File: src/rtl/porta_pad_coleco.sv
// Two-player controller front-end: synchronised/debounced buttons, optional keypad scan, select-driven output mux.
// Keypad scanning is built only when PORTA_PAD_KEYPAD_EN is defined; otherwise keypad nibbles read as F.
module porta_pad_coleco #(
    parameter int DEBOUNCE_CYCLES = 4096,
    parameter int SCAN_DIV        = 1024
) (
    input  logic       clk,
    input  logic       RESETn,
    input  logic       C4_ARM,
    input  logic       C7_FIRE,
    input  logic [5:0] P1_BTN,
    input  logic [5:0] P2_BTN,
    output logic [2:0] KP_COL,
    input  logic [3:0] KP1_ROW,
    input  logic [3:0] KP2_ROW,
    output logic       C1P0,
    output logic       C1P1,
    output logic       C1P2,
    output logic       C1P3,
    output logic       C1P5,
    output logic       C1P6,
    output logic       C2P0,
    output logic       C2P1,
    output logic       C2P2,
    output logic       C2P3,
    output logic       C2P5,
    output logic       C2P6
);

    localparam int CNT_W = (DEBOUNCE_CYCLES > 2) ? $clog2(DEBOUNCE_CYCLES) : 1;
    localparam logic [CNT_W-1:0] DB_MAX = CNT_W'(DEBOUNCE_CYCLES - 1);

    logic [11:0] btn_meta_q;
    logic [11:0] btn_sync_q;
    logic [11:0] btn_db;
    logic [3:0]  kp1_nib;
    logic [3:0]  kp2_nib;

    always_ff @(posedge clk or negedge RESETn) begin
        if (!RESETn) begin
            btn_meta_q <= '1;
            btn_sync_q <= '1;
        end else begin
            btn_meta_q <= {P2_BTN, P1_BTN};
            btn_sync_q <= btn_meta_q;
        end
    end

    // Bits [5:0] are player 1, [11:6] player 2; each level must hold DEBOUNCE_CYCLES cycles to be accepted.
    genvar gi;
    generate
        for (gi = 0; gi < 12; gi++) begin : g_db
            logic [CNT_W-1:0] cnt_q;
            logic             db_q;

            always_ff @(posedge clk or negedge RESETn) begin
                if (!RESETn) begin
                    cnt_q <= '0;
                    db_q  <= 1'b1;
                end else if (btn_sync_q[gi] == db_q) begin
                    cnt_q <= '0;
                end else if (cnt_q == DB_MAX) begin
                    db_q  <= btn_sync_q[gi];
                    cnt_q <= '0;
                end else begin
                    cnt_q <= cnt_q + 1'b1;
                end
            end

            assign btn_db[gi] = db_q;
        end
    endgenerate

`ifdef PORTA_PAD_KEYPAD_EN
    localparam int DIV_W = $clog2(SCAN_DIV);
    localparam logic [DIV_W-1:0] DIV_MAX = DIV_W'(SCAN_DIV - 1);

    typedef enum logic [2:0] {
        S_IDLE,
        S_COL0,
        S_COL1,
        S_COL2,
        S_COMMIT
    } scan_state_t;

    scan_state_t      state_q;
    logic [DIV_W-1:0] div_q;
    logic [2:0]       kp_col_q;
    logic [3:0]       kp1_row_meta_q, kp1_row_sync_q;
    logic [3:0]       kp2_row_meta_q, kp2_row_sync_q;
    logic [11:0]      kp1_samp_q, kp2_samp_q;
    logic [3:0]       kp1_prev_q, kp2_prev_q;
    logic [3:0]       kp1_nib_q, kp2_nib_q;
    logic [3:0]       kp1_cand, kp2_cand;

    // Sample index is col*4 + row; returns the CPU-visible active-low nibble.
    function automatic logic [3:0] key_code(input int idx);
        logic [3:0] code;
        case (idx)
            0:       code = 4'hD;
            1:       code = 4'h2;
            2:       code = 4'h5;
            3:       code = 4'h6;
            4:       code = 4'h7;
            5:       code = 4'h3;
            6:       code = 4'h1;
            7:       code = 4'hA;
            8:       code = 4'hC;
            9:       code = 4'hE;
            10:      code = 4'hB;
            11:      code = 4'h9;
            default: code = 4'hF;
        endcase
        return code;
    endfunction

    function automatic logic [3:0] scan_candidate(input logic [11:0] samp);
        int         lows;
        logic [3:0] code;
        lows = 0;
        code = 4'hF;
        for (int i = 0; i < 12; i++) begin
            if (!samp[i]) begin
                lows = lows + 1;
                code = key_code(i);
            end
        end
        return (lows == 1) ? code : 4'hF;
    endfunction

    always_comb begin
        kp1_cand = scan_candidate(kp1_samp_q);
        kp2_cand = scan_candidate(kp2_samp_q);
    end

    always_ff @(posedge clk or negedge RESETn) begin
        if (!RESETn) begin
            kp1_row_meta_q <= '1;
            kp1_row_sync_q <= '1;
            kp2_row_meta_q <= '1;
            kp2_row_sync_q <= '1;
        end else begin
            kp1_row_meta_q <= KP1_ROW;
            kp1_row_sync_q <= kp1_row_meta_q;
            kp2_row_meta_q <= KP2_ROW;
            kp2_row_sync_q <= kp2_row_meta_q;
        end
    end

    always_ff @(posedge clk or negedge RESETn) begin
        if (!RESETn) begin
            state_q    <= S_IDLE;
            div_q      <= '0;
            kp_col_q   <= 3'b111;
            kp1_samp_q <= '1;
            kp2_samp_q <= '1;
            kp1_prev_q <= 4'hF;
            kp2_prev_q <= 4'hF;
            kp1_nib_q  <= 4'hF;
            kp2_nib_q  <= 4'hF;
        end else begin
            case (state_q)
                S_IDLE: begin
                    state_q  <= S_COL0;
                    kp_col_q <= 3'b110;
                    div_q    <= '0;
                end
                S_COL0: begin
                    if (div_q == DIV_MAX) begin
                        div_q            <= '0;
                        kp1_samp_q[3:0]  <= kp1_row_sync_q;
                        kp2_samp_q[3:0]  <= kp2_row_sync_q;
                        state_q          <= S_COL1;
                        kp_col_q         <= 3'b101;
                    end else begin
                        div_q <= div_q + 1'b1;
                    end
                end
                S_COL1: begin
                    if (div_q == DIV_MAX) begin
                        div_q            <= '0;
                        kp1_samp_q[7:4]  <= kp1_row_sync_q;
                        kp2_samp_q[7:4]  <= kp2_row_sync_q;
                        state_q          <= S_COL2;
                        kp_col_q         <= 3'b011;
                    end else begin
                        div_q <= div_q + 1'b1;
                    end
                end
                S_COL2: begin
                    if (div_q == DIV_MAX) begin
                        div_q            <= '0;
                        kp1_samp_q[11:8] <= kp1_row_sync_q;
                        kp2_samp_q[11:8] <= kp2_row_sync_q;
                        state_q          <= S_COMMIT;
                        kp_col_q         <= 3'b111;
                    end else begin
                        div_q <= div_q + 1'b1;
                    end
                end
                S_COMMIT: begin
                    // Publish only when two consecutive scans agree.
                    if (kp1_cand == kp1_prev_q) kp1_nib_q <= kp1_cand;
                    if (kp2_cand == kp2_prev_q) kp2_nib_q <= kp2_cand;
                    kp1_prev_q <= kp1_cand;
                    kp2_prev_q <= kp2_cand;
                    state_q    <= S_COL0;
                    kp_col_q   <= 3'b110;
                    div_q      <= '0;
                end
                default: begin
                    state_q  <= S_IDLE;
                    kp_col_q <= 3'b111;
                    div_q    <= '0;
                end
            endcase
        end
    end

    assign KP_COL  = kp_col_q;
    assign kp1_nib = kp1_nib_q;
    assign kp2_nib = kp2_nib_q;
`else
    logic unused_kp_rows;

    assign unused_kp_rows = ^{KP1_ROW, KP2_ROW};
    assign KP_COL         = 3'b111;
    assign kp1_nib        = 4'hF;
    assign kp2_nib        = 4'hF;
`endif

    // Line vectors are ordered {P6,P5,P3,P2,P1,P0}.
    logic [5:0] c1_d, c1_q;
    logic [5:0] c2_d, c2_q;

    always_comb begin
        c1_d = '1;
        c2_d = '1;
        if (C4_ARM) begin
            c1_d = {1'b1, btn_db[4],  btn_db[3],  btn_db[2],  btn_db[1], btn_db[0]};
            c2_d = {1'b1, btn_db[10], btn_db[9],  btn_db[8],  btn_db[7], btn_db[6]};
        end else if (C7_FIRE) begin
            c1_d = {1'b1, btn_db[5],  kp1_nib[1], kp1_nib[3], kp1_nib[2], kp1_nib[0]};
            c2_d = {1'b1, btn_db[11], kp2_nib[1], kp2_nib[3], kp2_nib[2], kp2_nib[0]};
        end
    end

    always_ff @(posedge clk or negedge RESETn) begin
        if (!RESETn) begin
            c1_q <= '1;
            c2_q <= '1;
        end else begin
            c1_q <= c1_d;
            c2_q <= c2_d;
        end
    end

    assign {C1P6, C1P5, C1P3, C1P2, C1P1, C1P0} = c1_q;
    assign {C2P6, C2P5, C2P3, C2P2, C2P1, C2P0} = c2_q;

endmodule

File: config.mk
export PLATFORM = ihp-sg13g2
export DESIGN_NAME = porta_pad_coleco
export DESIGN_NICKNAME = d
export VERILOG_FILES = /design/src/rtl/porta_pad_coleco.sv
export SDC_FILE = /design/constraint.sdc
export NUM_CORES = 1
export LEC_CHECK = 0
export ABC_AREA = 1
export BUFFER_PORTS_ARGS = -buffer_cell sg13g2_buf_4
export CORE_MARGIN = 20
export CORE_UTILIZATION = 30
export CTS_BUF_LIST = sg13g2_buf_4 sg13g2_buf_8 sg13g2_buf_16
export CTS_CLUSTER_DIAMETER = 120
export DETAILED_ROUTE_END_ITERATION = 10
export PLACE_DENSITY_LB_ADDON = 0.15
export SLEW_MARGIN = 40
export SYNTH_ARGS = -nofsm -noshare
export SYNTH_HDL_FRONTEND = slang
export SYNTH_SLANG_ARGS = --single-unit
File: constraint.sdc
create_clock -name clk -period 1.51 [get_ports clk]
set_clock_uncertainty 0.05 [all_clocks]
set_input_delay 0.0755 -clock clk [delete_from_list [all_inputs] [get_ports clk]]
set_output_delay 0.0755 -clock clk [all_outputs]
set_load 0.005 [all_outputs]
==> results of run 1 <==
power by group:
| group | switching (W) | internal (W) |
|---|---|---|
| clock network | 0.00149 | 0.00314 |
| logic | 0.000150 | 0.0000979 |
| registers | 0.0000382 | 0.00689 |
| total | 0.00168 | 0.0101 |
path summary, 6_finish.rpt:
check / to / slack, ns / cells after the start
setup / recovery: g_db[11].db_q / 0.27 / 6
hold / removal: btn_sync_q[4] / 0.14 / 0
setup reg to reg: g_db[11].db_q / 0.27 / 6
hold reg to reg: btn_sync_q[4] / 0.14 / 0
max in group asynchronous: g_db[5].cnt_q[4] / 0.60 / 5
min in group asynchronous: g_db[2].cnt_q[9] / 0.35 / 3
routing by layer:
| layer | up-vias | global-route usage, % | share of wire [%] |
|---|---|---|---|
| Metal5 | - | 0 | 0 |
| Metal4 | 0 | 0 | 0.098 |
| Metal3 | 8 | 7.10 | 49 |
| Metal2 | 2413 | 8.68 | 51 |
| Metal1 | 3211 | - | - |
worst max-delay path, stage by stage, from the launching register on:
cell and delay, ns:
dfrbpq_1 0.20, nand3_1 0.12, nor3_2 0.15, nand4_1 0.24
nor3_2 0.16, nand4_1 0.13, nand2_1 0.06
area by class of cell:
cell class / instances / share of cell area (%)
Tie cell: 5 / 0.207
Timing Repair Buffer: 92 / 5.87
Clock buffer: 49 / 8.59
Clock inverter: 2 / 0.0621
Sequential cell: 190 / 53.1
Inverter: 189 / 5.87
Multi-Input combinational cell: 480 / 26.3
registers in the layout, summed over array words and instances, names as in the netlist:
signal      cells
c1_q            5
c2_q            5
btn_meta_q     12
btn_sync_q     12
g_db.db_q      12
g_db.cnt_q    144
placed cells by master (no fill, tap or decap):
cell type	count
o21ai_1	2
nor2_1	156
inv_1	191
nand2_1	68
xor2_1	12
nor3_2	48
nand3_1	14
dfrbpq_1	190
buf_2	2
tiehi	5
nor4_2	12
buf_8	35
buf_1	47
nor3_1	120
buf_16	16
buf_4	26
nand4_1	48
dlygate4sd3_1	15
cell families (layout without fill, tap and decap cells):
kind of cell,after synthesis,in the layout,share of synthesized area [%]
simple gates,466,466,29.2
buf+inv,207,332,7.69
flops,190,190,61.7
xor+xnor,12,12,1.16
compound gates,2,2,0.120
other cells,1,5,0.0481
metrics by stage:
stage / setup slack [ns] / hold slack [ns]
2_1_floorplan: 0.454 / 0.0763
3_3_place_gp: 0.282 / 0.134
3_5_place_dp: 0.272 / 0.135
4_1_cts: 0.252 / 0.112
5_1_grt: 0.0910 / 0.110
6_report: 0.275 / 0.141
==> metrics.md, run 1 <==
| Metric | Value |
|---|---|
| Largest area contributor in the netlist | dfrbpq_1 |
| DP HPWL | 14.2 mm |
| CP Capture Type | flip-flop |
| Critical-path maximum fanout | 4 |
| Status | finished with violations |
| Vias in the first global route | 6,031 |
| Sink Count | 190 |
| FP Rows | 58 |
| Synth Register Bits | 190 |
| Share of cells above drive strength 1 | 13.8% |
| Most frequent cell after synthesis | dfrbpq_1 |
| Antenna cells | 0 |
| Pins over their fanout limit | 1 |
| Drt pass-1 iters | 4 |
| Multi-input logic area | 4600 µm² |
| CORE AREA | 49,000 µm² |
| Ys Warns | 1 |
| Wire length on Metal4 | 19 µm |
| Clock transition at path regs | 0.03 ns |
| CP Launch Type | flip-flop |
| Total power | 0.0118 W |
| Initial Util | 30.7% |
| Pleak | 2060 nW |
| Unrepaired setup endpoints after global routing | no |
| DR DRC count | 0 |
| Setup TNS | 0 ns |
| DP Area | 15,800 µm² |
| Final Util | 35.7% |
| Mapped Area | 15,100 µm² |
| Max-slew violation count | 0 |
| Port Buffers | 25 |
| Fillers | 3,104 |
| Fmax | 809 MHz |
| CTS tree | built |
| Post-synth top cells | dfrbpq_1, inv_1, nor2_1 |
| Maxcap violations | 0 |
| Routed wire length | 19.5 mm |
| Hold Fails Final Rpt | 0 |
| Register area share after synthesis | 61.7% |
| WL/cell | 19.3 µm |
| Nets | 1,031 |
| Clock Tree Buf Depth | 3 |
| Metal2 WL | 9.94 mm |
| Top_reg_cell synth | dfrbpq_1 |
| Crit path kind | reg2reg |
| Post-CTS Setup Bufs | 0 |
| Violated checks | fanout limit |
| HP Class | reg2reg |
| Final Non-Filler Cells | 1,007 |
| Tapcells | 0 |
| First-pass GRT wire length | 33.6 mm |
| Post-Syn Area per Cell | 17.2 µm² |
| Hold path start | btn_meta_q[4] |
| Crit Reg-Reg Startpoint | g_db[11].cnt_q[0] |
| Final min period | 1.24 ns |
| Worst vdd ir | 6480 µV |
| Synth top area cells | dfrbpq_1, nor2_1, nor3_1, inv_1, nor3_2 |
| Metal3 WL | 9.52 mm |
| Via total after detailed routing | 5,632 |
| Largest net degree at the start of global routing | 17 |
| Final ANT Viol Nets | 0 |
| Area Overhead vs Synth | 16.2% |
| Power per cell area | 675 nW/µm² |
| Mapped Cells | 878 |
| DIE WIDTH | 264 µm |
| CTS H-tree lvls | 5 |
| Final Cycle Share | 81.8% |
| RePlAce Congestion | 0.481 |
| Yosys top cell area share | 61.7% |
| Slew at the pin with the worst max-slew slack | 0.240 ns |
| Fin area | 17,500 µm² |
| Worst setup path startpoint | g_db[11].cnt_q[0] |
| Overflow after GRT | 0 |
| Clock latency on the worst-skew pair | 0.37 ns |
| Required @ worst endpoint | 1.71 ns |
| Initial antenna violation count | 0 |
| First DRT Iteration DRCs | 190 |
| Inserted Clock Buffers | 49 |
| GRT Total Usage | 3.91% |
| Io pins | 39 |
| Relative slew margins | 90.4% |
| DP Cell Count | 941 |
| # setup viols final | 0 |
| Root buffer cell | buf_8 |
| Vias/cell | 5.59 |
| Cell variety after synth | 13 |
| Post-CTS Resized | 0 |
| Arr. time, crit path | 1.43 ns |
| Die area | 69,800 µm² |
| Die H | 264 µm |
| Reg area | 9310 µm² |
| Hold buffer count at CTS | 15 |
Note: power is estimated with default switching activity, not from simulation.
==> run 2: changes to the inputs <==
==> constraint.sdc (replaced) <==
create_clock -name clk -period 1.24 [get_ports clk]
set_clock_uncertainty 0.05 [all_clocks]
set_input_delay 0.062 -clock clk [delete_from_list [all_inputs] [get_ports clk]]
set_output_delay 0.062 -clock clk [all_outputs]
set_load 0.005 [all_outputs]
==> run 2 against run 1 <==
  * The run still ends with fanout limit unresolved
  * Worst setup slack got worse by 0.19 ns
  * Sequential cell count unchanged
  * Routed wire length increased by 3.8%
  * Non-clock buffer count increased by 56
  * Power increased by 22%
  * First-iteration DRC count decreased by 11%
  * Largest cell class unchanged
  * Design area increased by 2.6%
  * Die area unchanged
  * Clock-buffer cell count unchanged
  * Critical path type unchanged
  * Fmax increased by 6.5%
  * Combinational power increased by 23%
  * Highest routed layer unchanged
  * Critical path depth increased by 1
==> metrics.md, run 2 (synthesis gave the netlist of run 1 again) <==
| Metric | Value |
|---|---|
| Max-slew violation count | 0 (unchanged) |
| CP Capture Type | flip-flop (unchanged) |
| Worst vdd ir | 7270 µV (was 6480 µV) |
| Register share of total power | 58.6% (about the same) |
| Status | finished with violations (unchanged) |
| Gr busiest metal | Metal2 (unchanged) |
| Power per cell area | 802 nW/µm² (was 675 nW/µm²) |
| Nets | 1,087 (was 1,031) |
| Inserted Clock Buffers | 49 (unchanged) |
| Routed wire length | 20.2 mm (was 19.5 mm) |
| Fmax | 862 MHz (was 809 MHz) |
| Via total after detailed routing | 5,826 (was 5,632) |
| CP Cell Sequence | nand2_2, nor3_2, nand4_1, nor3_2, nand4_1, nand2_1, nand2_1 (was nand3_1, nor3_2, nand4_1, nor3_2, nand4_1, nand2_1) |
| RePlAce Congestion | 0.481 (about the same) |
| Clock share of power | 39.3% (about the same) |
| Vias/cell | 5.48 (was 5.59) |
| Clock Tree Buf Depth | 3 (unchanged) |
| Required @ worst endpoint | 1.44 ns (was 1.71 ns) |
| Sw power | 0.00207 W (was 0.00168 W) |
| Grt Metal3 use | 7.10% (about the same) |
| Critical-path maximum fanout | 4 (unchanged) |
| Arr. time, crit path | 1.36 ns (was 1.43 ns) |
| DIE WIDTH | 264 µm (unchanged) |
| Share of cells above drive strength 1 | 15.3% (was 13.8%) |
| Final ANT Viol Nets | 0 (unchanged) |
| Die H | 264 µm (unchanged) |
| Sw Ratio | 14.3% (was 14.2%) |
| Pins over their fanout limit | 1 (unchanged) |
| First-pass GRT wire length | 34.3 mm (was 33.6 mm) |
| Root buffer cell | buf_8 (unchanged) |
| Post-Place Worst Slack | 0.0712 ns (was 0.272 ns) |
| Io pins | 39 (unchanged) |
| Max stage delay on crit path | 0.20 ns (was 0.24 ns) |
| Overflow after GRT | 0 (unchanged) |
| Initial antenna violation count | 0 (unchanged) |
| Final Cycle Share | 93.6% (was 81.8%) |
| Final min period | 1.16 ns (was 1.24 ns) |
| Metal2 Track Usage GR | 9.02% (was 8.68%) |
| Max FFs per register | 144 (unchanged) |
| CP Buf/Inv Count | 0 (unchanged) |
| Clock latency on the worst-skew pair | 0.37 ns (about the same) |
| CP Launch Type | flip-flop (unchanged) |
| WL/cell | 19.0 µm (was 19.3 µm) |
| Vias in the first global route | 6,210 (was 6,031) |
| Comb pwr share | 2.1% (about the same) |
| Final Non-Filler Cells | 1,063 (was 1,007) |
| Worst reg-to-reg setup slack | 0.08 ns (was 0.27 ns) |
| First DRT Iteration DRCs | 170 (was 190) |
| GRT Total Usage | 3.99% (was 3.91%) |
| Cell family with most CP delay | simple AND/OR/NAND/NOR gates (unchanged) |
| Pleak | 2030 nW (was 2060 nW) |
| Port Buffers | 25 (unchanged) |
| Crit path kind | reg2reg (unchanged) |
| Setup TNS | 0 ns (unchanged) |
| Clock transition at path regs | 0.03 ns (about the same) |
| Initial Util | 30.7% (unchanged) |
| Die area | 69,800 µm² (unchanged) |
| Antenna cells | 0 (unchanged) |
| Maxcap violations | 0 (unchanged) |
| Sink Count | 190 (unchanged) |
| Area Overhead vs Synth | 19.2% (was 16.2%) |
| GR Layer Usage Metal4 | 0% (unchanged) |
| Largest net degree at the start of global routing | 17 (unchanged) |
| DP HPWL | 14.4 mm (was 14.2 mm) |
| Most frequent cells in the layout | inv_1, dfrbpq_1, nor2_1 (unchanged) |
| Total power | 0.0144 W (was 0.0118 W) |
| # setup viols final | 0 (unchanged) |
| Setup slack after layout | 0.0797 ns (was 0.275 ns) |
| Cell-internal power | 0.0124 W (was 0.0101 W) |
| DR DRC count | 0 (unchanged) |
| CTS H-tree lvls | 5 (unchanged) |
| Drt pass-1 iters | 4 (unchanged) |
| Worst path slowest cell | dfrbpq_2 (was nand4_1) |
| Tapcells | 0 (unchanged) |
| Relative slew margins | 90.8% (was 90.4%) |
| CORE AREA | 49,000 µm² (unchanged) |
| Hold Fails Final Rpt | 0 (unchanged) |
| CTS tree | built (unchanged) |
| DP Cell Count | 977 (was 941) |
| FP Rows | 58 (unchanged) |
| Largest register by flop count | g_db.cnt_q (unchanged) |
| HP Class | in2reg (was reg2reg) |
| Commonest non-fill, non-tap cell in the layout | inv_1 (unchanged) |
| Slew at the pin with the worst max-slew slack | 0.232 ns (was 0.240 ns) |
| Unrepaired setup endpoints after global routing | yes (was no) |
| Violated checks | fanout limit (unchanged) |
[run 2: cell count changes in the layout (fill, tap and decap cells not counted), sizes merged]
cell         change
buf             +55
dlygate4sd3      +1
[run 2: final cells by class]
class	instances	area [µm²]
clock buffers	49	1500
tie cells	5	36.3
flip-flops and latches	190	9330
repair buffers	148	1440
clock inverters	2	10.9
inverters	189	1030
fillers	3110	31100
multi-input cells	480	4620
[run 2: worst paths after layout]
kind,start,endpoint,depth (start not counted)
worst min register to register,btn_meta_q[5],btn_sync_q[5],0
max in group asynchronous,RESETn,g_db[11].cnt_q[1],4
min in group asynchronous,RESETn,g_db[2].cnt_q[3],3
worst max register to register,g_db[3].cnt_q[0],g_db[3].db_q,7
worst max-delay path,g_db[3].cnt_q[0],g_db[3].db_q,7
worst min-delay path,P2_BTN[5],btn_meta_q[11],3
[run 2: through the flow]
step / util, % / instance area (µm²) / hold WS, ns
detailed placement: 32.6 / 16000 / 0.134
finish: 36.7 / 18000 / 0.131
floorplan: - / 15100 / 0.0628
global route: 36.7 / 18000 / 0.0963
CTS: 36.3 / 17800 / 0.102
global placement: 32.6 / 16000 / 0.134
[run 2: timing repair]
action,4_1_cts,5_1_grt
gates resized for setup,0,18
hold buffers,16,0
endpoints found under the setup margin,0,15
setup buffers,0,19
endpoints found under the hold margin,23,0
[run 2: power groups by stage]
stage               combinational (W)  clock, W  sequential [W]
finish                       0.000304   0.00566         0.00845
global route                 0.000349   0.00606         0.00846
CTS                          0.000312   0.00580         0.00844
detailed placement           0.000280         0         0.00851
global placement             0.000281         0         0.00851
floorplan                    0.000113         0         0.00850
[run 2: worst reg2reg max path: stages (launching register included)]
cell	delay (ns)
dfrbpq_2	0.20
nand2_2	0.07
nor3_2	0.13
nand4_1	0.19
nor3_2	0.14
nand4_1	0.16
nand2_1	0.06
nand2_1	0.05
[run 2: layer usage]
metal	up-vias	wire length, µm
Metal5	-	0
Metal4	0	63
Metal3	18	9590
Metal2	2487	10600
Metal1	3321	-
==> run 3: changes to the inputs <==
==> constraint.sdc (replaced) <==
create_clock -name clk -period 1.3 [get_ports clk]
set_clock_uncertainty 0.05 [all_clocks]
set_input_delay 0.065 -clock clk [delete_from_list [all_inputs] [get_ports clk]]
set_output_delay 0.065 -clock clk [all_outputs]
set_load 0.005 [all_outputs]
==> run 3 against run 2 <==
  * The run still ends with fanout limit unresolved
  * Critical path type unchanged
  * Cell count decreased by 2.5%
  * Clock power fell by 4.8%
  * Sequential power shrank 4.7%
  * Worst hold slack gained 0.0042 ns
  * Sequential cell count did not move
  * Fmax down 2.3%
  * Routed wire length down 1.8%
  * Core utilization decreased by 0.36 points
  * Critical path depth did not move
  * Clock-buffer cell count stayed put
  * Combinational power decreased by 4%
==> metrics.md, run 3 (synthesis gave the netlist of run 1 again) <==
| Metric | Value |
|---|---|
| Initial Util | 30.7% (unchanged) |
| GRT Total Usage | 3.95% (was 3.99%) |
| Clock latency on the worst-skew pair | 0.37 ns (about the same) |
| Pleak | 2050 nW (was 2030 nW) |
| WL/cell | 19.2 µm (was 19.0 µm) |
| CTS tree | built (unchanged) |
| First DRT Iteration DRCs | 153 (was 170) |
| Maxcap violations | 0 (unchanged) |
| Die H | 264 µm (unchanged) |
| CORE AREA | 49,000 µm² (unchanged) |
| Commonest non-fill, non-tap cell in the layout | inv_1 (unchanged) |
| Largest register by flop count | g_db.cnt_q (unchanged) |
| Violated checks | fanout limit (unchanged) |
| Max-slew violation count | 0 (unchanged) |
| Root buffer cell | buf_8 (unchanged) |
| Pins over their fanout limit | 1 (unchanged) |
| Hold depth | 3 (unchanged) |
| Inserted Clock Buffers | 49 (unchanged) |
| Die area | 69,800 µm² (unchanged) |
| Hold path endpoint | btn_meta_q[11] (unchanged) |
| Initial antenna violation count | 0 (unchanged) |
| Final Cycle Share | 91.4% (was 93.6%) |
| Antenna cells | 0 (unchanged) |
| Vias in the first global route | 6,202 (was 6,210) |
| Max FFs per register | 144 (unchanged) |
| Clock Tree Buf Depth | 3 (unchanged) |
| Fmax | 842 MHz (was 862 MHz) |
| Final ANT Viol Nets | 0 (unchanged) |
| Port Buffers | 25 (unchanged) |
| Fillers | 3,077 (was 3,110) |
| Cell family with most CP delay | simple AND/OR/NAND/NOR gates (unchanged) |
| Routed wire length | 19.9 mm (was 20.2 mm) |
| Largest net degree at the start of global routing | 17 (unchanged) |
| Total power | 0.0137 W (was 0.0144 W) |
| CP Launch Type | flip-flop (unchanged) |
| CP Buf/Inv Count | 0 (unchanged) |
| CP Capture Type | flip-flop (unchanged) |
| R2r worst-path depth | 7 (unchanged) |
| Nets | 1,060 (was 1,087) |
| FP Rows | 58 (unchanged) |
| Power per cell area | 772 nW/µm² (was 802 nW/µm²) |
| DR DRC count | 0 (unchanged) |
| Setup TNS | 0 ns (unchanged) |
| Unrepaired setup endpoints after global routing | no (was yes) |
| Vias/cell | 5.55 (was 5.48) |
| Required @ worst endpoint | 1.49 ns (was 1.44 ns) |
| Max stage delay on crit path | 0.21 ns (was 0.20 ns) |
| CP Cell Sequence | nand2_1, nor3_2, nand4_1, nor3_2, nand4_1, nand2_1, nand2_1 (was nand2_2, nor3_2, nand4_1, nor3_2, nand4_1, nand2_1, nand2_1) |
| Drt pass-1 iters | 4 (unchanged) |
| Max Used Layer | Metal4 (unchanged) |
| Slew at the pin with the worst max-slew slack | 0.237 ns (was 0.232 ns) |
| Relative slew margins | 90.5% (was 90.8%) |
| Worst vdd ir | 22,300 µV (was 7270 µV) |
| Hold path start | P2_BTN[5] (unchanged) |
| Via total after detailed routing | 5,747 (was 5,826) |
| DP Area | 15,900 µm² (was 16,000 µm²) |
| Clock transition at path regs | 0.03 ns (about the same) |
| Crit Reg-Reg Startpoint | g_db[4].cnt_q[0] (was g_db[3].cnt_q[0]) |
| Overflow after GRT | 0 (unchanged) |
| Tapcells | 0 (unchanged) |
| Critical-path maximum fanout | 4 (unchanged) |
| DP HPWL | 14.1 mm (was 14.4 mm) |
| Wire length on Metal4 | 114 µm (was 63 µm) |
| Most Frequent Cell on Critical Path | nand2_1 |
| Metal2 WL | 10.1 mm (was 10.6 mm) |
| # setup viols final | 0 (unchanged) |
| Sink Count | 190 (unchanged) |
| Io pins | 39 (unchanged) |
| CTS H-tree lvls | 5 (unchanged) |
| Hold Fails Final Rpt | 0 (unchanged) |
| RR Endpoint | g_db[4].db_q (was g_db[3].db_q) |
| Fin area | 17,800 µm² (was 18,000 µm²) |
| Worst reg-to-reg setup slack | 0.11 ns (was 0.08 ns) |
| RePlAce Congestion | 0.481 (unchanged) |
| Area Overhead vs Synth | 18.0% (was 19.2%) |
| First-pass GRT wire length | 34.0 mm (was 34.3 mm) |
| Crit path kind | reg2reg (unchanged) |
| DIE WIDTH | 264 µm (unchanged) |
| HP Class | in2reg (unchanged) |
| Most frequent cells in the layout | inv_1, dfrbpq_1, nor2_1 (unchanged) |
| Share of cells above drive strength 1 | 15.2% (was 15.3%) |
| Status | finished with violations (unchanged) |
| Worst path slowest cell | dfrbpq_1 (was dfrbpq_2) |
| Final min period | 1.19 ns (was 1.16 ns) |
| Arr. time, crit path | 1.38 ns (was 1.36 ns) |
| Metal3 WL | 9.60 mm (was 9.59 mm) |
==> run 3: where the power goes <==
group | internal [W] | switching, W
Clock | 0.00365 | 0.00174
Sequential | 0.00801 | 0.0000452
Combinational | 0.000117 | 0.000174
Total | 0.0118 | 0.00196
==> run 3: final cells by class <==
cell class                 count  area (µm²)  share of cell area [%]
clock buffer                  49        1500                    8.45
inverter                     189        1030                    5.79
clock inverter                 2        10.9                  0.0612
sequential                   190        9310                    52.3
timing repair buffer         121        1300                    7.30
multi-input combinational    480        4600                    25.9
tie                            5        36.3                   0.204
==> run 3: stage by stage <==
stage | setup WS [ns] | hold WS (ns) | util [%] | instances
2_1_floorplan | 0.244 | 0.0658 | - | 882
3_3_place_gp | 0.135 | 0.134 | 32.4 | 955
3_5_place_dp | 0.121 | 0.134 | 32.4 | 955
4_1_cts | 0.0183 | 0.104 | 36.0 | 1023
5_1_grt | 0.000360 | 0.104 | 36.3 | 1036
6_report | 0.112 | 0.135 | 36.3 | 1036
==> run 3: how the worst max path moves through the flow <==
stage / from / to / slack, ns / depth (start not counted)
floorplan: g_db[6].cnt_q[0] / g_db[6].db_q / 0.24 / 6
global placement: g_db[4].cnt_q[0] / g_db[4].db_q / 0.14 / 6
detailed placement: g_db[4].cnt_q[0] / g_db[4].db_q / 0.12 / 6
CTS: C4_ARM / c2_q[4] / 0.02 / 7
global route: g_db[3].cnt_q[0] / g_db[3].db_q / 0.0004 / 7
finish: g_db[4].cnt_q[0] / g_db[4].db_q / 0.11 / 7
==> run 3: worst register-to-register path: stages, from the launching register on <==
cell      delay (ns)
dfrbpq_1        0.21
nand2_1         0.09
nor3_2          0.11
nand4_1         0.18
nor3_2          0.14
nand4_1         0.16
nand2_1         0.06
nand2_1         0.06
==> run 3: per-layer routing <==
layer,vias to the layer above,global-route usage (%)
Metal1,3272,-
Metal2,2451,8.76
Metal3,24,7.18
Metal4,0,0
Metal5,-,0
==> run 3: what timing repair did <==
action / CTS / global route
endpoints found under the hold margin: 23 / 0
setup buffers: 0 / 13
setup endpoints to repair: 0 / 9
gates resized for setup: 0 / 4
hold buffers: 17 / 0
